--- src/rtl/mem_port_arbiter.sv ---
// mem_port_arbiter: shares one rd/wr memory port between a fetch and a data requester.
// Define ARB_ROUND_ROBIN_EN for round-robin arbitration; default is data over fetch.
module mem_port_arbiter #(
    parameter int ADDR_W  = 32,
    parameter int DATA_W  = 32,
    parameter int TIMEOUT = 16
) (
    input  logic              clk_i,
    input  logic              rst_i,
    input  logic              f_valid_i,
    input  logic [ADDR_W-1:0] f_addr_i,
    output logic [DATA_W-1:0] f_rdata_o,
    output logic              f_ack_o,
    output logic              f_err_o,
    input  logic              d_valid_i,
    input  logic              d_we_i,
    input  logic [ADDR_W-1:0] d_addr_i,
    input  logic [DATA_W-1:0] d_wdata_i,
    output logic [DATA_W-1:0] d_rdata_o,
    output logic              d_ack_o,
    output logic              d_err_o,
    output logic [ADDR_W-1:0] mem_rd_addr_o,
    output logic              mem_rd_addr_valid_o,
    input  logic [DATA_W-1:0] mem_rd_data_i,
    input  logic              mem_rd_ack_i,
    output logic [ADDR_W-1:0] mem_wr_addr_o,
    output logic [DATA_W-1:0] mem_wr_data_o,
    output logic              mem_wr_data_valid_o,
    input  logic              mem_wr_ack_i,
    output logic              busy_o,
    output logic              owner_o
);
    localparam int CW = (TIMEOUT > 1) ? $clog2(TIMEOUT) : 1;
    typedef enum logic [1:0] {IDLE, ISSUE, WAIT, RESP} state_t;
    state_t            state_q;
    logic [ADDR_W-1:0] addr_q;
    logic [DATA_W-1:0] wdata_q;
    logic [DATA_W-1:0] rdata_q;
    logic [CW-1:0]     cnt_q;
    logic              we_q, owner_q, rd_valid_q, wr_valid_q;
    logic              f_ack_q, d_ack_q, f_err_q, d_err_q;
    logic              gnt, hit, tmo;
`ifdef ARB_ROUND_ROBIN_EN
    // owner_q holds the last grant, so it serves as rr_last
    assign gnt = (f_valid_i && d_valid_i) ? !owner_q : d_valid_i;
`else
    assign gnt = d_valid_i;
`endif
    // only the ack of the channel actually in use completes the transaction
    assign hit = we_q ? mem_wr_ack_i : mem_rd_ack_i;
    assign tmo = (TIMEOUT > 0) && (cnt_q == CW'(TIMEOUT - 1));
    always_ff @(posedge clk_i or posedge rst_i) begin
        if (rst_i) begin
            state_q    <= IDLE;
            addr_q     <= '0;
            wdata_q    <= '0;
            rdata_q    <= '0;
            cnt_q      <= '0;
            we_q       <= 1'b0;
            owner_q    <= 1'b0;
            rd_valid_q <= 1'b0;
            wr_valid_q <= 1'b0;
            f_ack_q    <= 1'b0;
            d_ack_q    <= 1'b0;
            f_err_q    <= 1'b0;
            d_err_q    <= 1'b0;
        end else begin
            case (state_q)
                IDLE: if (f_valid_i || d_valid_i) begin
                    owner_q    <= gnt;
                    we_q       <= gnt && d_we_i;
                    addr_q     <= gnt ? d_addr_i : f_addr_i;
                    wdata_q    <= d_wdata_i;
                    rd_valid_q <= !(gnt && d_we_i);
                    wr_valid_q <= gnt && d_we_i;
                    state_q    <= ISSUE;
                end
                ISSUE: begin
                    cnt_q   <= '0;
                    state_q <= WAIT;
                end
                WAIT: if (hit || tmo) begin
                    rd_valid_q <= 1'b0;
                    wr_valid_q <= 1'b0;
                    rdata_q    <= (hit && !we_q) ? mem_rd_data_i : '0;
                    f_ack_q    <= !owner_q;
                    d_ack_q    <= owner_q;
                    f_err_q    <= !hit && !owner_q;
                    d_err_q    <= !hit && owner_q;
                    state_q    <= RESP;
                end else begin
                    cnt_q <= cnt_q + 1'b1;
                end
                RESP: begin
                    rdata_q <= '0;
                    f_ack_q <= 1'b0;
                    d_ack_q <= 1'b0;
                    f_err_q <= 1'b0;
                    d_err_q <= 1'b0;
                    state_q <= IDLE;
                end
                default: state_q <= IDLE;
            endcase
        end
    end
    assign f_rdata_o           = rdata_q;
    assign d_rdata_o           = rdata_q;
    assign f_ack_o             = f_ack_q;
    assign d_ack_o             = d_ack_q;
    assign f_err_o             = f_err_q;
    assign d_err_o             = d_err_q;
    assign mem_rd_addr_o       = addr_q;
    assign mem_rd_addr_valid_o = rd_valid_q;
    assign mem_wr_addr_o       = addr_q;
    assign mem_wr_data_o       = wdata_q;
    assign mem_wr_data_valid_o = wr_valid_q;
    assign busy_o              = state_q != IDLE;
    assign owner_o             = owner_q;
endmodule

--- config.mk ---
export PLATFORM = ihp-sg13g2
export DESIGN_NAME = mem_port_arbiter
export DESIGN_NICKNAME = d
export VERILOG_FILES = /design/src/rtl/mem_port_arbiter.sv
export SDC_FILE = /design/constraint.sdc
export NUM_CORES = 1
export LEC_CHECK = 0
export CORE_MARGIN = 22
export CORE_UTILIZATION = 45
export DETAILED_ROUTE_END_ITERATION = 10
export DONT_BUFFER_PORTS = 1
export GPL_ROUTABILITY_DRIVEN = 0
export PLACE_DENSITY = 0.75
export SKIP_LAST_GASP = 1
export SYNTH_ARGS = -nofsm -noshare
export SYNTH_HDL_FRONTEND = slang
export SYNTH_SLANG_ARGS = --single-unit
--- constraint.sdc ---
create_clock -name clk_i -period 2.6 [get_ports clk_i]
set_clock_uncertainty 0.2 [all_clocks]
set_input_delay 0.52 -clock clk_i [delete_from_list [all_inputs] [get_ports clk_i]]
set_output_delay 0.52 -clock clk_i [all_outputs]
set_load 0.03 [all_outputs]
# Yosys cells after proc, flatten, opt, wreduce, memory -nomap -nowiden
# Cells that the tools add are included.
[totals]
regBits = 110
input_bits = 135
out_inout_bits = 168
word_cells = 64
[op_classes]
addsub = 1
eq_ne = 7
muxes = 23
n_reduce_logical = 20
[op_table]
columns = ["operator", "n"]
rows = [
  ["2-to-1 mux 32 bit", 3],
  ["one-hot mux 32 bit (2 select lines)", 1],
  ["one-hot mux 1 bit (2 select lines)", 6],
  ["2-to-1 mux 1 bit", 8],
  ["one-hot mux 2 bit (4 select lines)", 1],
  ["one-hot mux 4 bit (2 select lines)", 1],
  ["AND reduction 2 bit", 4],
  ["nonzero test 2 bit", 4],
  ["inequality test 2 bit (second input constant)", 3],
  ["adder 4 x 1 -> 4 bit (second input constant)", 1],
  ["== test 2 bit (second input constant)", 2],
  ["== test 4 bit (second input constant)", 1],
  ["logical AND 1 bit", 4],
  ["zero test 1 bit", 4],
  ["2-to-1 mux 2 bit", 2],
  ["2-to-1 mux 4 bit", 1],
  ["AND reduction 3 bit", 1],
  ["== test 2 x 1 -> 1 bit (second input constant)", 1],
  ["zero test 2 bit", 1],
  ["logical OR 1 bit", 2],
]

# Logic depth before layout (Yosys ltp)
# Gate-level depths: netlist of run 1.
[depth]
word_depth = 5
ltp_mapped = 6
mapped_depth_nobuf = 4

# Worst setup path before layout of run 1
# OpenSTA, ideal clock, no wires.
[synth_path]
kind = "input port to flip-flop"
from = "input port mem_rd_ack_i"
to = "register rdata_q[0] (netlist: d_rdata_o[0])"
setup_time_ns = 0.118
arrival_time_ns = 1.218
t_required_ns = 2.282
setup_slack_ns = 1.065
stages = 6
path_buffers = 2
path_cell_list = "mux2_2 -> nand2b_2 -> o21ai_1 -> buf_4 -> buf_8 -> a21o_1"
[synth_between]
elab_chain_cells = 5
elab_cells_between_ends = 8
classes_between = "eq/ne: 1; mux: 4; reduce/logical: 3"
[synth_lines]
columns = ["element", "line", "text"]
rows = [
  ["from (decl)", "25", "input logic mem_rd_ack_i,"],
  ["2-to-1 mux 1 bit (*)", "50", "assign hit = we_q ? mem_wr_ack_i : mem_rd_ack_i;"],
  ["logical AND 1 bit", "85", "rdata_q <= (hit && !we_q) ? mem_rd_data_i : '0;"],
  ["2-to-1 mux 32 bit", "85", ""],
  ["2-to-1 mux 32 bit", "82", "WAIT: if (hit || tmo) begin"],
  ["one-hot mux 32 bit (2 select lines)", "68", "case (state_q)"],
  ["to (signal assigned)", "85", ""],
  ["to (decl)", "38", "logic [DATA_W-1:0] rdata_q;"],
]
# Every way passes the cells marked *; elsewhere a longest branch is shown, timed or not. The select of a mux whose other input is x is not followed.
# A chain may end at the register's enable or synchronous reset.

# Worst setup path in the final report of run 1
[layout_path]
from = "register we_q"
to = "register rdata_q[22] (netlist: d_rdata_o[22])"
[layout_between]
elab_chain_cells = 5
elab_cells_between_ends = 9
classes_between = "eq/ne: 1; mux: 4; reduce/logical: 4"
[layout_lines]
columns = ["element", "line", "text"]
rows = [
  ["from (decl)", "40", "logic we_q, owner_q, rd_valid_q, wr_valid_q;"],
  ["from (signal assigned)", "71", "we_q <= gnt && d_we_i;"],
  ["2-to-1 mux 1 bit or zero test 1 bit (tied branches)", "50, 85", ""],
  ["logical AND 1 bit", "85", ""],
  ["2-to-1 mux 32 bit", "85", ""],
  ["2-to-1 mux 32 bit", "82", ""],
  ["one-hot mux 32 bit (2 select lines)", "68", ""],
]
# Parallel ways exist; a longest one is shown, timed or not. The select of a mux whose other input is x is not followed.

==> flow_results.org, run 1 <==
** Clocking
- In this run, post-CTS repair resized a total of 0 instances.
- The tree is rooted in a sg13g2_buf_8.
- For this design, the CTS-stage hold fixing added 0 buffers.
- TritonCTS buffer count :: 17
- Clock insertion delay at the later pin of the skew report :: 290 ps
- No sink is reached through more buffers than the 2 on the longest clock path.
- Clock-pin slew was measured on the worst setup and hold paths at 30 ps.
- CTS saw 110 sinks.
- Max H-tree Level :: 4
- Once the clock tree was built, the setup fixing pass inserted 0 buffers.
- CTS tree :: done

** Global routing
- Maximum number of pins on one net before global-route repair :: 68
- The number of global-route vias before repair was 3401.
- The total overflow left after global routing is 0.
- Wire length of the first global-routing pass :: 27900 um
- Antenna violations before repair :: 0
- Aggregate global-route resource usage :: 7.53%

** Logic synthesis
- Counting flops and latches in the post-synthesis netlist gives 110.
- sg13g2_dfrbpq_1 is the most common cell in the netlist.
- For this run, the number of Yosys warnings is 1.
- Seq/Total Area, Yosys :: 59.0%
- Synthesis produced a netlist with a net count of 628.
- Count of different cell masters after synthesis :: 25
- The synthesized netlist occupies a cell area of 9130 um^2.
- By area the synthesized netlist is led by sg13g2_dfrbpq_1 59%, sg13g2_a21oi_1 6.7%, sg13g2_mux2_1 6.4%, sg13g2_buf_1 6.3%, sg13g2_a21o_1 4.9%.
- List of most frequent post-synthesis cells :: 110 x sg13g2_dfrbpq_1, 79 x sg13g2_buf_1, 67 x sg13g2_a21oi_1
- Post-synthesis area per instance :: 18.5 um^2
- Fraction of synthesized cell area taken by the top area cell type :: 59.0%
- Cells after Synth :: 493
- The biggest area contributor in the post-synthesis netlist is sg13g2_dfrbpq_1.
- In the synthesized netlist the dominant register cell turns out to be sg13g2_dfrbpq_1.

** Critical path
- Critical setup path kind :: reg -> reg
- Launching element of the worst setup path :: we_q
- For the worst flop-to-flop path, the logic depth is 5.
- Critical-path maximum fanout :: 8
- CP Data Arrival Time :: 1690 ps
- Following the worst setup path forward leads to its endpoint at d_rdata_o[22].
- STA puts the critical path data required time at 2580 ps.
- R2R Setup Slk :: 890 ps
- The startpoint identified for the worst register-to-register timing path is we_q.
- End of the worst register-to-register path :: d_rdata_o[22]
- The worst setup path is launched from a flop.
- Crit path capture type :: flop

** Pwr
- The analysis attributes to cell leakage a power of 713 nW.
- The clock network burns 18.9% of the power.
- Combinational cell fraction of total power :: 13.7%
- Per report_power, the sequential group accounts for 67.4% of the total.
- Sw power :: 2.54 mW
- Power spread over the standard cell area amounts to 773 nW/um^2.
- Fraction of power spent switching nets :: 34.6%
- The worst-case IR drop observed on VDD is 6200 uV.
- Total internal power :: 4.80 mW
- Total power :: 7.34 mW

** Floorplanning
- Core Rows :: 37
- Tap insertion was completed with 0 tapcells.
- Starting utilization of the core area :: 45.9%
- Core ar. :: 19900 um^2
- Die width :: 186 um
- Measured along the y axis, the die boundary spans 186 um.
- The die covers 34700 um^2.
- During I/O placement, the number of pins put on the boundary was 303.

** Finish
- Antenna diode count :: 0
- Final standard cell utilization of the core :: 47.8%
- From synthesis to final layout, the design area changed by 4.08%.
- The final layout contains 602 nets.
- Post-layout instance count excluding filler cells :: 467
- Final design instance area without fill :: 9500 um^2
- Fillcell total :: 1100
- Summing all flip-flop and latch instances after layout gives 5390 um^2.
- Share of post-route cells with drive strength above 1 :: 5.35%
- In the final layout, the multi-input gates occupy 2950 um^2.

** Placement
- The number of placed instances, taps included, is 448.
- Placed cell area :: 8740 um^2
- Estimated wirelength of the detail-placed design :: 16600 um
- Number of I/O port buffers :: 0
- Worst slack at placement :: 640 ps

** Timing
- Final period util :: 65.9%
- Achievable Freq :: 584 MHz
- Final Max Tran Viols :: 0
- Final hold viol count :: 0
- Post-layout min period :: 1710 ps
- Setup slack closes at 886 ps.
- Setup-violating endpoint count in the final report :: 0
- The max-fanout violation count came to 1.
- Final setup TNS :: 0 ps
- Hold is met by 140 ps.
- Max transition margin :: 84.2%
- Setup repair after global routing left no endpoint under its margin.
- At the pin with the least slew margin, the transition time is 395 ps.

** Route
- Antenna-violating nets left :: 0
- Iteration-0 DRC count of the detailed router :: 178
- After detailed routing, the average wire length per cell comes to 42.8 um.
- Number of DRC violations after detailed routing :: 0
- Summed over all layers, the routed wires come to 20000 um.
- Dividing the detail-routed via count by the number of cells gives 6.93.
- DRT Pass-1 Iters :: 4
- Total vias in the final route :: 3238

** Status
- Failing checks :: max-fanout violations
- Run status :: complete, but fails checks

** Run
- Max-cap violations in this run came to 0.

** Hold path
- The worst hold path was traced through 2 stages.
- The path class of the tightest hold or removal check is reg -> reg.
-- worst max-delay path, stage by stage (launching register included) --
cell and delay (ps):
sg13g2_dfrbpq_1 220, sg13g2_mux2_2 250, sg13g2_nand2b_2 170, sg13g2_o21ai_1 350, sg13g2_buf_1 250, sg13g2_a21o_1 150
-- area by class of cell --
class / instances / share of cell area [%]
inverters: 9 / 0.535
multi-input cells: 283 / 31.1
flip-flops and latches: 110 / 56.7
clock inverters: 2 / 0.115
repair buffers: 46 / 3.65
clock buffers: 17 / 7.89
-- flip-flops by register name, indices dropped and copies added (netlist names) --
register             count
mem_rd_addr_o           32
d_rdata_o               32
mem_wr_data_valid_o      1
state_q                  2
cnt_q                    4
f_ack_o                  1
owner_o                  1
f_err_o                  1
mem_wr_data_o           32
d_ack_o                  1
d_err_o                  1
we_q                     1
mem_rd_addr_valid_o      1
-- power by group through the flow --
| stage | sequential, mW | combinational (mW) | clock, mW |
|---|---|---|---|
| 6_report | 4.95 | 1.01 | 1.39 |
| 5_1_grt | 5.06 | 1.12 | 1.48 |
| 4_1_cts | 4.98 | 1.01 | 1.42 |
| 3_5_place_dp | 5.00 | 1.01 | 0 |
| 3_3_place_gp | 4.99 | 0.946 | 0 |
| 2_1_floorplan | 4.30 | 1.48 | 0 |
-- layout by cell type (no fill, tap or decap), types with 4 or more instances in the layout --
cell,instances
sg13g2_buf_16,16
sg13g2_nand2_1,10
sg13g2_o21ai_1,8
sg13g2_buf_1,42
sg13g2_dfrbpq_1,110
sg13g2_nor4_1,4
sg13g2_a21oi_1,67
sg13g2_inv_1,10
sg13g2_and2_1,35
sg13g2_nor2b_1,34
sg13g2_nand3_1,4
sg13g2_mux2_1,32
sg13g2_a21o_1,35
sg13g2_nor2_1,39
-- cell families (layout without fill, tap and decap cells) --
logic type,after synthesis,in the layout,synth area share [%]
AO/OA/AOI/OAI,114,114,12.9
buffers and inverters,100,74,8.61
AND/OR/NAND/NOR,135,135,12.7
multiplexers,33,33,6.58
flip-flops,110,110,59.0
XOR/XNOR,1,1,0.159
-- per-layer routing --
metal   routed length (um)  vias to the layer above  global-route usage [%]
Metal1                   -                     1626                       -
Metal2                9880                     1554                    17.6
Metal3                9880                       58                    13.0
Metal4                 244                        0                   0.105
Metal5                   0                        -                       0
-- worst min-delay path by stage --
stage                        from  slack, ps                end
floorplan                cnt_q[1]         80           cnt_q[1]
global placement         cnt_q[1]        110           cnt_q[1]
detailed placement       cnt_q[3]        130           cnt_q[3]
CTS                  d_wdata_i[9]        130   mem_wr_data_o[9]
global route        d_wdata_i[29]         90  mem_wr_data_o[29]
finish                   cnt_q[3]        140           cnt_q[3]
Note: power is estimated with default switching activity, not from simulation.
==> inputs of run 2 (changes only) <==
- PLACE_DENSITY: 0.75 -> 0.72
- clock period: 2.6 -> 1.6 ns (I/O delays scaled with it)
==> flow_results.org, run 2 (synthesis gave the netlist of run 1 again) <==
** Finish
- In the layout the commonest cells are 110 x sg13g2_dfrbpq_1, 92 x sg13g2_dlygate4sd3_1, 67 x sg13g2_a21oi_1, 48 x sg13g2_buf_1, 39 x sg13g2_nor2_1.
- Post-layout instance count excluding filler cells :: 572 (+22%)
- The share of final-layout standard cells stronger than drive strength 1 came to 5.59% (+0.24 points).
- Area Overhead vs Synth :: 22.1%
- Final design instance area without fill :: 11100 um^2 (+17%)
- The final net count is 707 (+17%).
- Leaving out fill and tap cells, the most frequent cell in the layout is sg13g2_dfrbpq_1.
- The number of inserted filler cells in the final layout is 957 (-13%).
- Antenna diode count :: 0 (unchanged)

** Pwr
- Share of total power in the clock network :: 18.5% (-0.4 points)
- The combinational group share of total power is 15.6% (+1.9 points).
- The internal cell power is 7.99 mW (+66%).
- Worst ir drop on vdd :: 9530 uV (+54%)
- Cell Pwr Density :: 1090 nW/um^2 (+42%)
- The switching share of total power was 34.5% (-0.10 points).
- The static leakage was 653 nW (-8.4%).
- Share of total power in sequential cells :: 65.9% (-1.5 points)
- Sw power :: 4.21 mW (+66%)

** Route
- DRT Pass-1 Iters :: 4 (unchanged)
- The ratio of routed vias to standard cells is 6.57 (-5.3%).
- Total vias in the final route :: 3757 (+16%)
- Number of DRC violations after detailed routing :: 0 (unchanged)
- Antenna-violating nets left :: 0 (unchanged)
- Routed length per instance :: 39.2 um (-8.5%)
- Sum of Metal3 wire segment lengths after detailed routing :: 10500 um (+5.9%)
- Iteration-0 DRC count of the detailed router :: 280 (+57%)
- DRT Metal2 WL :: 11500 um (+16%)
- Total wire length after detailed routing :: 22400 um (+12%)
- Metal4 routed WL :: 468 um (+92%)

** Timing
- Final setup TNS :: 0 ps (unchanged)
- Worst path setup slack after routing :: 83.0 ps (-803 ps)
- Worst hold margin :: -3.92 ps (-144 ps)
- Number of max-fanout violations in the final report :: 1 (unchanged)
- Final period util :: 94.8% (+29 points)
- Setup repair after global routing missed its margin :: no
- The worst slew margin relative to its limit is 87.0% (+2.8 points).
- Worst Tran Pin Value :: 325 ps (-69.9 ps)
- The final count of hold timing violations came to 3 (+3).
- Setup-violating endpoint count in the final report :: 0 (unchanged)
- The minimum clock period was 1520 ps (-197 ps).
- The number of max-slew violations in the final report came to 0 (unchanged).
- Achievable Freq :: 659 MHz (+13%)

** Critical path
- The slack of the worst reg-to-reg path was 80 ps (-800 ps).
- The worst setup path is launched from a flop.
- Critical-path maximum fanout :: 8 (unchanged)
- Maximum single-stage delay on the critical path :: 210 ps (-140 ps)
- STA classifies the critical path endpoint as a flop.
- Critical setup path kind :: reg -> reg
- The cell that appears most often on the critical path is sg13g2_buf_1.
- The required time at the endpoint of the critical path is 1570 ps (-1010 ps).
- The data arrival time of the critical path came to 1490 ps (-200 ps).
- Critical path, cell by cell :: mux2_2 -> nand2b_2 -> o21ai_1 -> buf_1 -> buf_1 -> a21o_1
- Among all stages on the critical path, the largest delay is contributed by sg13g2_dfrbpq_1.

** Clocking
- TritonCTS buffer count :: 17 (unchanged)
- The CTS clock-pin slew for the worst setup and hold paths was 30 ps (about the same).
- The depth of the CTS H-tree came to 4 (unchanged).
- Clock insertion delay at the later pin of the skew report :: 290 ps (about the same)
- The tree is rooted in a sg13g2_buf_8.
- Buffer levels on the longest clock path :: 2 (unchanged)
- Number of gates resized after cts :: 0 (unchanged)
- The number of clock sinks is 110 (unchanged).
- TritonCTS built the clock tree.

** Floorplanning
- Die width :: 186 um (unchanged)
- The die height is 186 um (unchanged).
- Die area :: 34700 um^2 (unchanged)
- The total number of placement rows was 37 (unchanged).
- Boundary Pins :: 303 (unchanged)
- Core ar. :: 19900 um^2 (unchanged)
- The effective utilization at floorplan was 45.9% (unchanged).
- The tap cell count was 0 (unchanged).

** Global routing
- Aggregate global-route resource usage :: 8.53% (+1.0 points)
- Wire length of the first global-routing pass :: 32000 um (+15%)
- Maximum number of pins on one net before global-route repair :: 64 (-5.9%)
- Overflow left after global routing :: 0 (unchanged)
- Antenna violations before repair :: 0 (unchanged)
- The number of global-route vias before repair is 3942 (+16%).

** Placement
- The HPWL after detailed placement came to 16400 um (-1.0%).
- The number of placed instances with taps included came to 461 (+2.9%).
- The pre-CTS worst setup slack is 51.2 ps (-589 ps).
- Number of I/O port buffers :: 0 (unchanged)
- Placed cell area :: 8880 um^2 (+1.6%)

** Status
- Failing checks :: negative hold slack, max-fanout violations
- Run status :: complete, but fails checks

** Run
- Count of max-cap constraint violations :: 0 (unchanged)

** Hold path
- Class of the worst hold path :: in -> reg
[run 2: cell types whose count changed in the layout (fill, tap and decap cells not counted), sizes merged]
cell and change:
dlygate4sd3 +92, buf +13
[run 2: final timing paths]
check / from / endpoint / cells past startpoint
worst max-delay path: we_q / d_rdata_o[13] / 6
worst min-delay path: d_valid_i / mem_rd_addr_o[9] / 2
worst max register to register: we_q / d_rdata_o[13] / 6
worst min register to register: cnt_q[3] / cnt_q[3] / 2
max in group asynchronous: rst_i / mem_wr_data_o[16] / 3
min in group asynchronous: rst_i / d_err_o / 2
[run 2: cell type report]
| cell class | instances | area [um^2] | share of cell area [%] |
|---|---|---|---|
| Sequential cell | 110 | 5390 | 48.4 |
| Multi-Input combinational cell | 283 | 2950 | 26.5 |
| Timing Repair Buffer | 151 | 1980 | 17.8 |
| Clock buffer | 17 | 749 | 6.73 |
| Inverter | 9 | 54.4 | 0.489 |
| Clock inverter | 2 | 10.9 | 0.0977 |
[run 2: per-layer routing]
metal	up-vias	global-route usage, %	share of wire [%]
Metal4	0	0.409	2.1
Metal1	1843	-	-
Metal3	92	13.9	47
Metal2	1822	20.6	51
Metal5	-	0	0
[run 2: stage by stage]
stage          power (mW)  util (%)
3_5_place_dp         9.81      44.7
5_1_grt              12.7      56.1
2_1_floorplan        9.39         -
4_1_cts              12.2      56.1
3_3_place_gp         9.71      44.6
6_report             12.2      56.1
[run 2: timing repair]
item,CTS,global route
hold buffers,92,0
setup buffers,0,0
endpoints found under the hold margin,90,0
[run 2: power groups by stage]
stage / clock network, mW / registers, mW / logic [mW]
floorplan: 0 / 6.99 / 2.40
global placement: 0 / 8.10 / 1.61
detailed placement: 0 / 8.10 / 1.70
CTS: 2.30 / 8.08 / 1.86
global route: 2.40 / 8.22 / 2.10
finish: 2.25 / 8.04 / 1.90
[run 2: worst max-delay path: cells and delay by family (launching register included)]
family                 cells  cell delay, ps
multiplexers               1             200
AO/OA/AOI/OAI              2             250
flip-flops                 1             210
buffers and inverters      2             400
AND/OR/NAND/NOR            1             140
==> inputs of run 3 (changes only) <==
- CORE_UTILIZATION: 45 -> 61
- PLACE_DENSITY: 0.72 -> 0.91
==> flow_results.org, run 3 (synthesis gave the netlist of run 1 again) <==
** Timing
- Number of max-fanout violations in the final report :: 1 (unchanged)
- The final count of hold timing violations came to 0 (-3).
- The final cycle utilization of the critical path is 97.8% (+3.0 points).
- Achievable Freq :: 639 MHz (-3.1%)
- Post-layout min period :: 1570 ps (+48.2 ps)
- Max transition margin :: 86.7% (-0.33 points)
- Final Max Tran Viols :: 0 (unchanged)
- Worst Tran Pin Value :: 333 ps (+8.24 ps)
- The total setup violations reported at the end of the flow came to 0 (unchanged).

** Finish
- Post-layout nets :: 741 (+4.8%)
- From synthesis to final layout, the design area changed by 24.6%.
- Leaving out fill and tap cells, the most frequent cell in the layout is sg13g2_dlygate4sd3_1.
- Share of post-route cells with drive strength above 1 :: 5.45% (-0.15 points)
- Most frequent cells in the layout :: 128 x sg13g2_dlygate4sd3_1, 110 x sg13g2_dfrbpq_1, 67 x sg13g2_a21oi_1, 45 x sg13g2_buf_1, 39 x sg13g2_nor2_1
- Fillcell total :: 465 (-51%)
- The combined area of the multi-input logic cells came to 2950 um^2 (unchanged).
- Antenna diode count :: 0 (unchanged)
- The final design utilization is 77.1% (+21 points).
- The sequential standard cell area was 5390 um^2 (unchanged).
- Final design instance area without fill :: 11400 um^2 (+2.1%)

** Route
- The wire length the detailed router placed on Metal2 is 13000 um (+13%).
- Metal4 routed WL :: 1460 um (+210%)
- The number of violations reported at the end of detailed-routing iteration 0 came to 288 (+2.9%).
- Total vias in the final route :: 4316 (+15%)
- The average wire length per cell after detail routing came to 42.8 um (+9.3%).
- Number of DRC violations after detailed routing :: 0 (unchanged)
- DRT Pass-1 Iters :: 4 (unchanged)
- The final wirelength was 26000 um (+16%).
- The wire length on Metal3 is 11500 um (+9.6%).
- The remaining number of nets flagged by the antenna check after routing came to 0 (unchanged).
- The ratio of routed vias to standard cells came to 7.12 (+8.4%).

** Status
- The checks that failed: max-fanout violations.
- The flow ran to the end, but the final reports show violations.

** Floorplanning
- The effective utilization at floorplan came to 61.9% (+16 points).
- The total number of placement rows was 32 (-14%).
- Height of the chip :: 166 um (-11%)
- Core ar. :: 14700 um^2 (-26%)
- Die width :: 166 um (-11%)
- Die area :: 27700 um^2 (-20%)
- Number of well taps :: 0 (unchanged)
- The I/O pin count was 303 (unchanged).

** Pwr
- Worst ir drop on vdd :: 14700 uV (+55%)
- Cell Pwr Density :: 1030 nW/um^2 (-6.3%)
- The static leakage is 334 nW (-49%).

** Critical path
- The data arrival time of the critical path is 1580 ps (+90 ps).
- The maximum fanout encountered on the critical timing path came to 8 (unchanged).
- Crit path capture type :: flop
- The critical path starts at state_q[0].
- STA classifies the critical path startpoint as a flop.
- The required time at the endpoint of the critical path was 1620 ps (+50 ps).
- The worst register-to-register path ends at d_rdata_o[11].
- Timing endpoint of the critical path :: d_rdata_o[11]
- The length in cells of the worst reg-to-reg path was 6 (unchanged).
- R2R Setup Slk :: 30 ps (-50 ps)
- Critical setup path kind :: reg -> reg
- Start of the worst register-to-register path :: state_q[0]

** Clocking
- TritonCTS buffer count :: 17 (unchanged)
- The depth of the CTS H-tree is 4 (unchanged).
- The number of clock sinks came to 110 (unchanged).
- The cell sitting at the root of the clock tree is a sg13g2_buf_4.
- The clock latency reported for the late side of the worst-skew pair is 340 ps (+50 ps).
- Buffer levels on the longest clock path :: 2 (unchanged)
- TritonCTS built the clock tree.
- The CTS clock-pin slew for the worst setup and hold paths is 40 ps (about the same).

** Global routing
- The number of global-route vias before repair is 4003 (+1.5%).
- The maximum number of pins on one net before global-route repair came to 63 (-1.6%).
- Wire length of the first global-routing pass :: 33500 um (+4.7%)
- Aggregate global-route resource usage :: 11.0% (+2.5 points)
- The initial antenna violation count is 0 (unchanged).
- The total global routing overflow came to 0 (unchanged).

** Hold path
- Class of the worst hold path :: in -> reg

** Placement
- The total cell area at the placement stage was 8870 um^2 (about the same).
- Number of I/O port buffers :: 0 (unchanged)
- Estimated wirelength of the detail-placed design :: 16000 um (-2.7%)

** Run
- The max-capacitance violation count was 0 (unchanged).
run 3: cell count changes in the layout (fill, tap and decap cells not counted):
cell	previous run	this run
sg13g2_dlygate4sd3_1	92	128
sg13g2_buf_16	16	0
sg13g2_buf_8	3	18
sg13g2_buf_1	48	45
sg13g2_buf_4	1	4
sg13g2_buf_2	8	7
run 3: power by group:
group	internal [mW]	total (mW)	switching, mW
clock	0.759	1.41	0.654
combinational	1.10	2.13	1.03
sequential	5.46	8.12	2.66
total	7.33	11.7	4.34
run 3: area by class of cell:
cell class	instances	share of cell area, %
clock inverter	2	0.0958
clock buffer	17	3.45
sequential	110	47.4
multi-input combinational	283	26.0
inverter	9	0.479
timing repair buffer	185	22.6
run 3: stage by stage:
step                      worst slack (ps)  hold slack, ps  instances  power, mW  setup TNS [ps]
final                                 34.7            3.34        606       11.7               0
after global placement                 136             100        459       9.69               0
after CTS                              106           -55.1        579       11.4               0
after global routing                 -37.6            5.36        606       12.1            -161
after floorplan                        265            85.0        493       9.39               0
after detailed placement              81.7             124        459       9.82               0
run 3: worst min-delay path by stage:
stage	start	end	slack (ps)	cells after the start
final	d_valid_i	we_q	3	3
after global routing	f_addr_i[21]	mem_rd_addr_o[21]	5	3
after CTS	mem_rd_data_i[16]	d_rdata_o[16]	-60	2
after detailed placement	cnt_q[3]	cnt_q[3]	120	2
after global placement	cnt_q[1]	cnt_q[1]	100	2
after floorplan	cnt_q[1]	cnt_q[1]	80	2
run 3: repair_timing:
| item | 4_1_cts | 5_1_grt |
|---|---|---|
| hold buffers | 101 | 27 |
| gates resized for setup | 0 | 1 |
| endpoints found under the setup margin | 0 | 4 |
| setup buffers | 0 | 0 |
| hold endpoints to repair | 100 | 19 |
run 3: critical path: stages, from the launching register on:
cell and delay (ps):
sg13g2_dfrbpq_1 230, sg13g2_nand2b_1 200, sg13g2_nor3_2 260, sg13g2_buf_1 170, sg13g2_buf_1 170, sg13g2_and2_1 140
sg13g2_a21o_1 70
run 3: per-layer routing:
metal,vias up,track usage [%],part of all wire [%]
Metal5,-,0,0.065
Metal4,6,0.600,5.6
Metal3,246,17.6,44
Metal2,2157,27.0,50
Metal1,1907,-,-
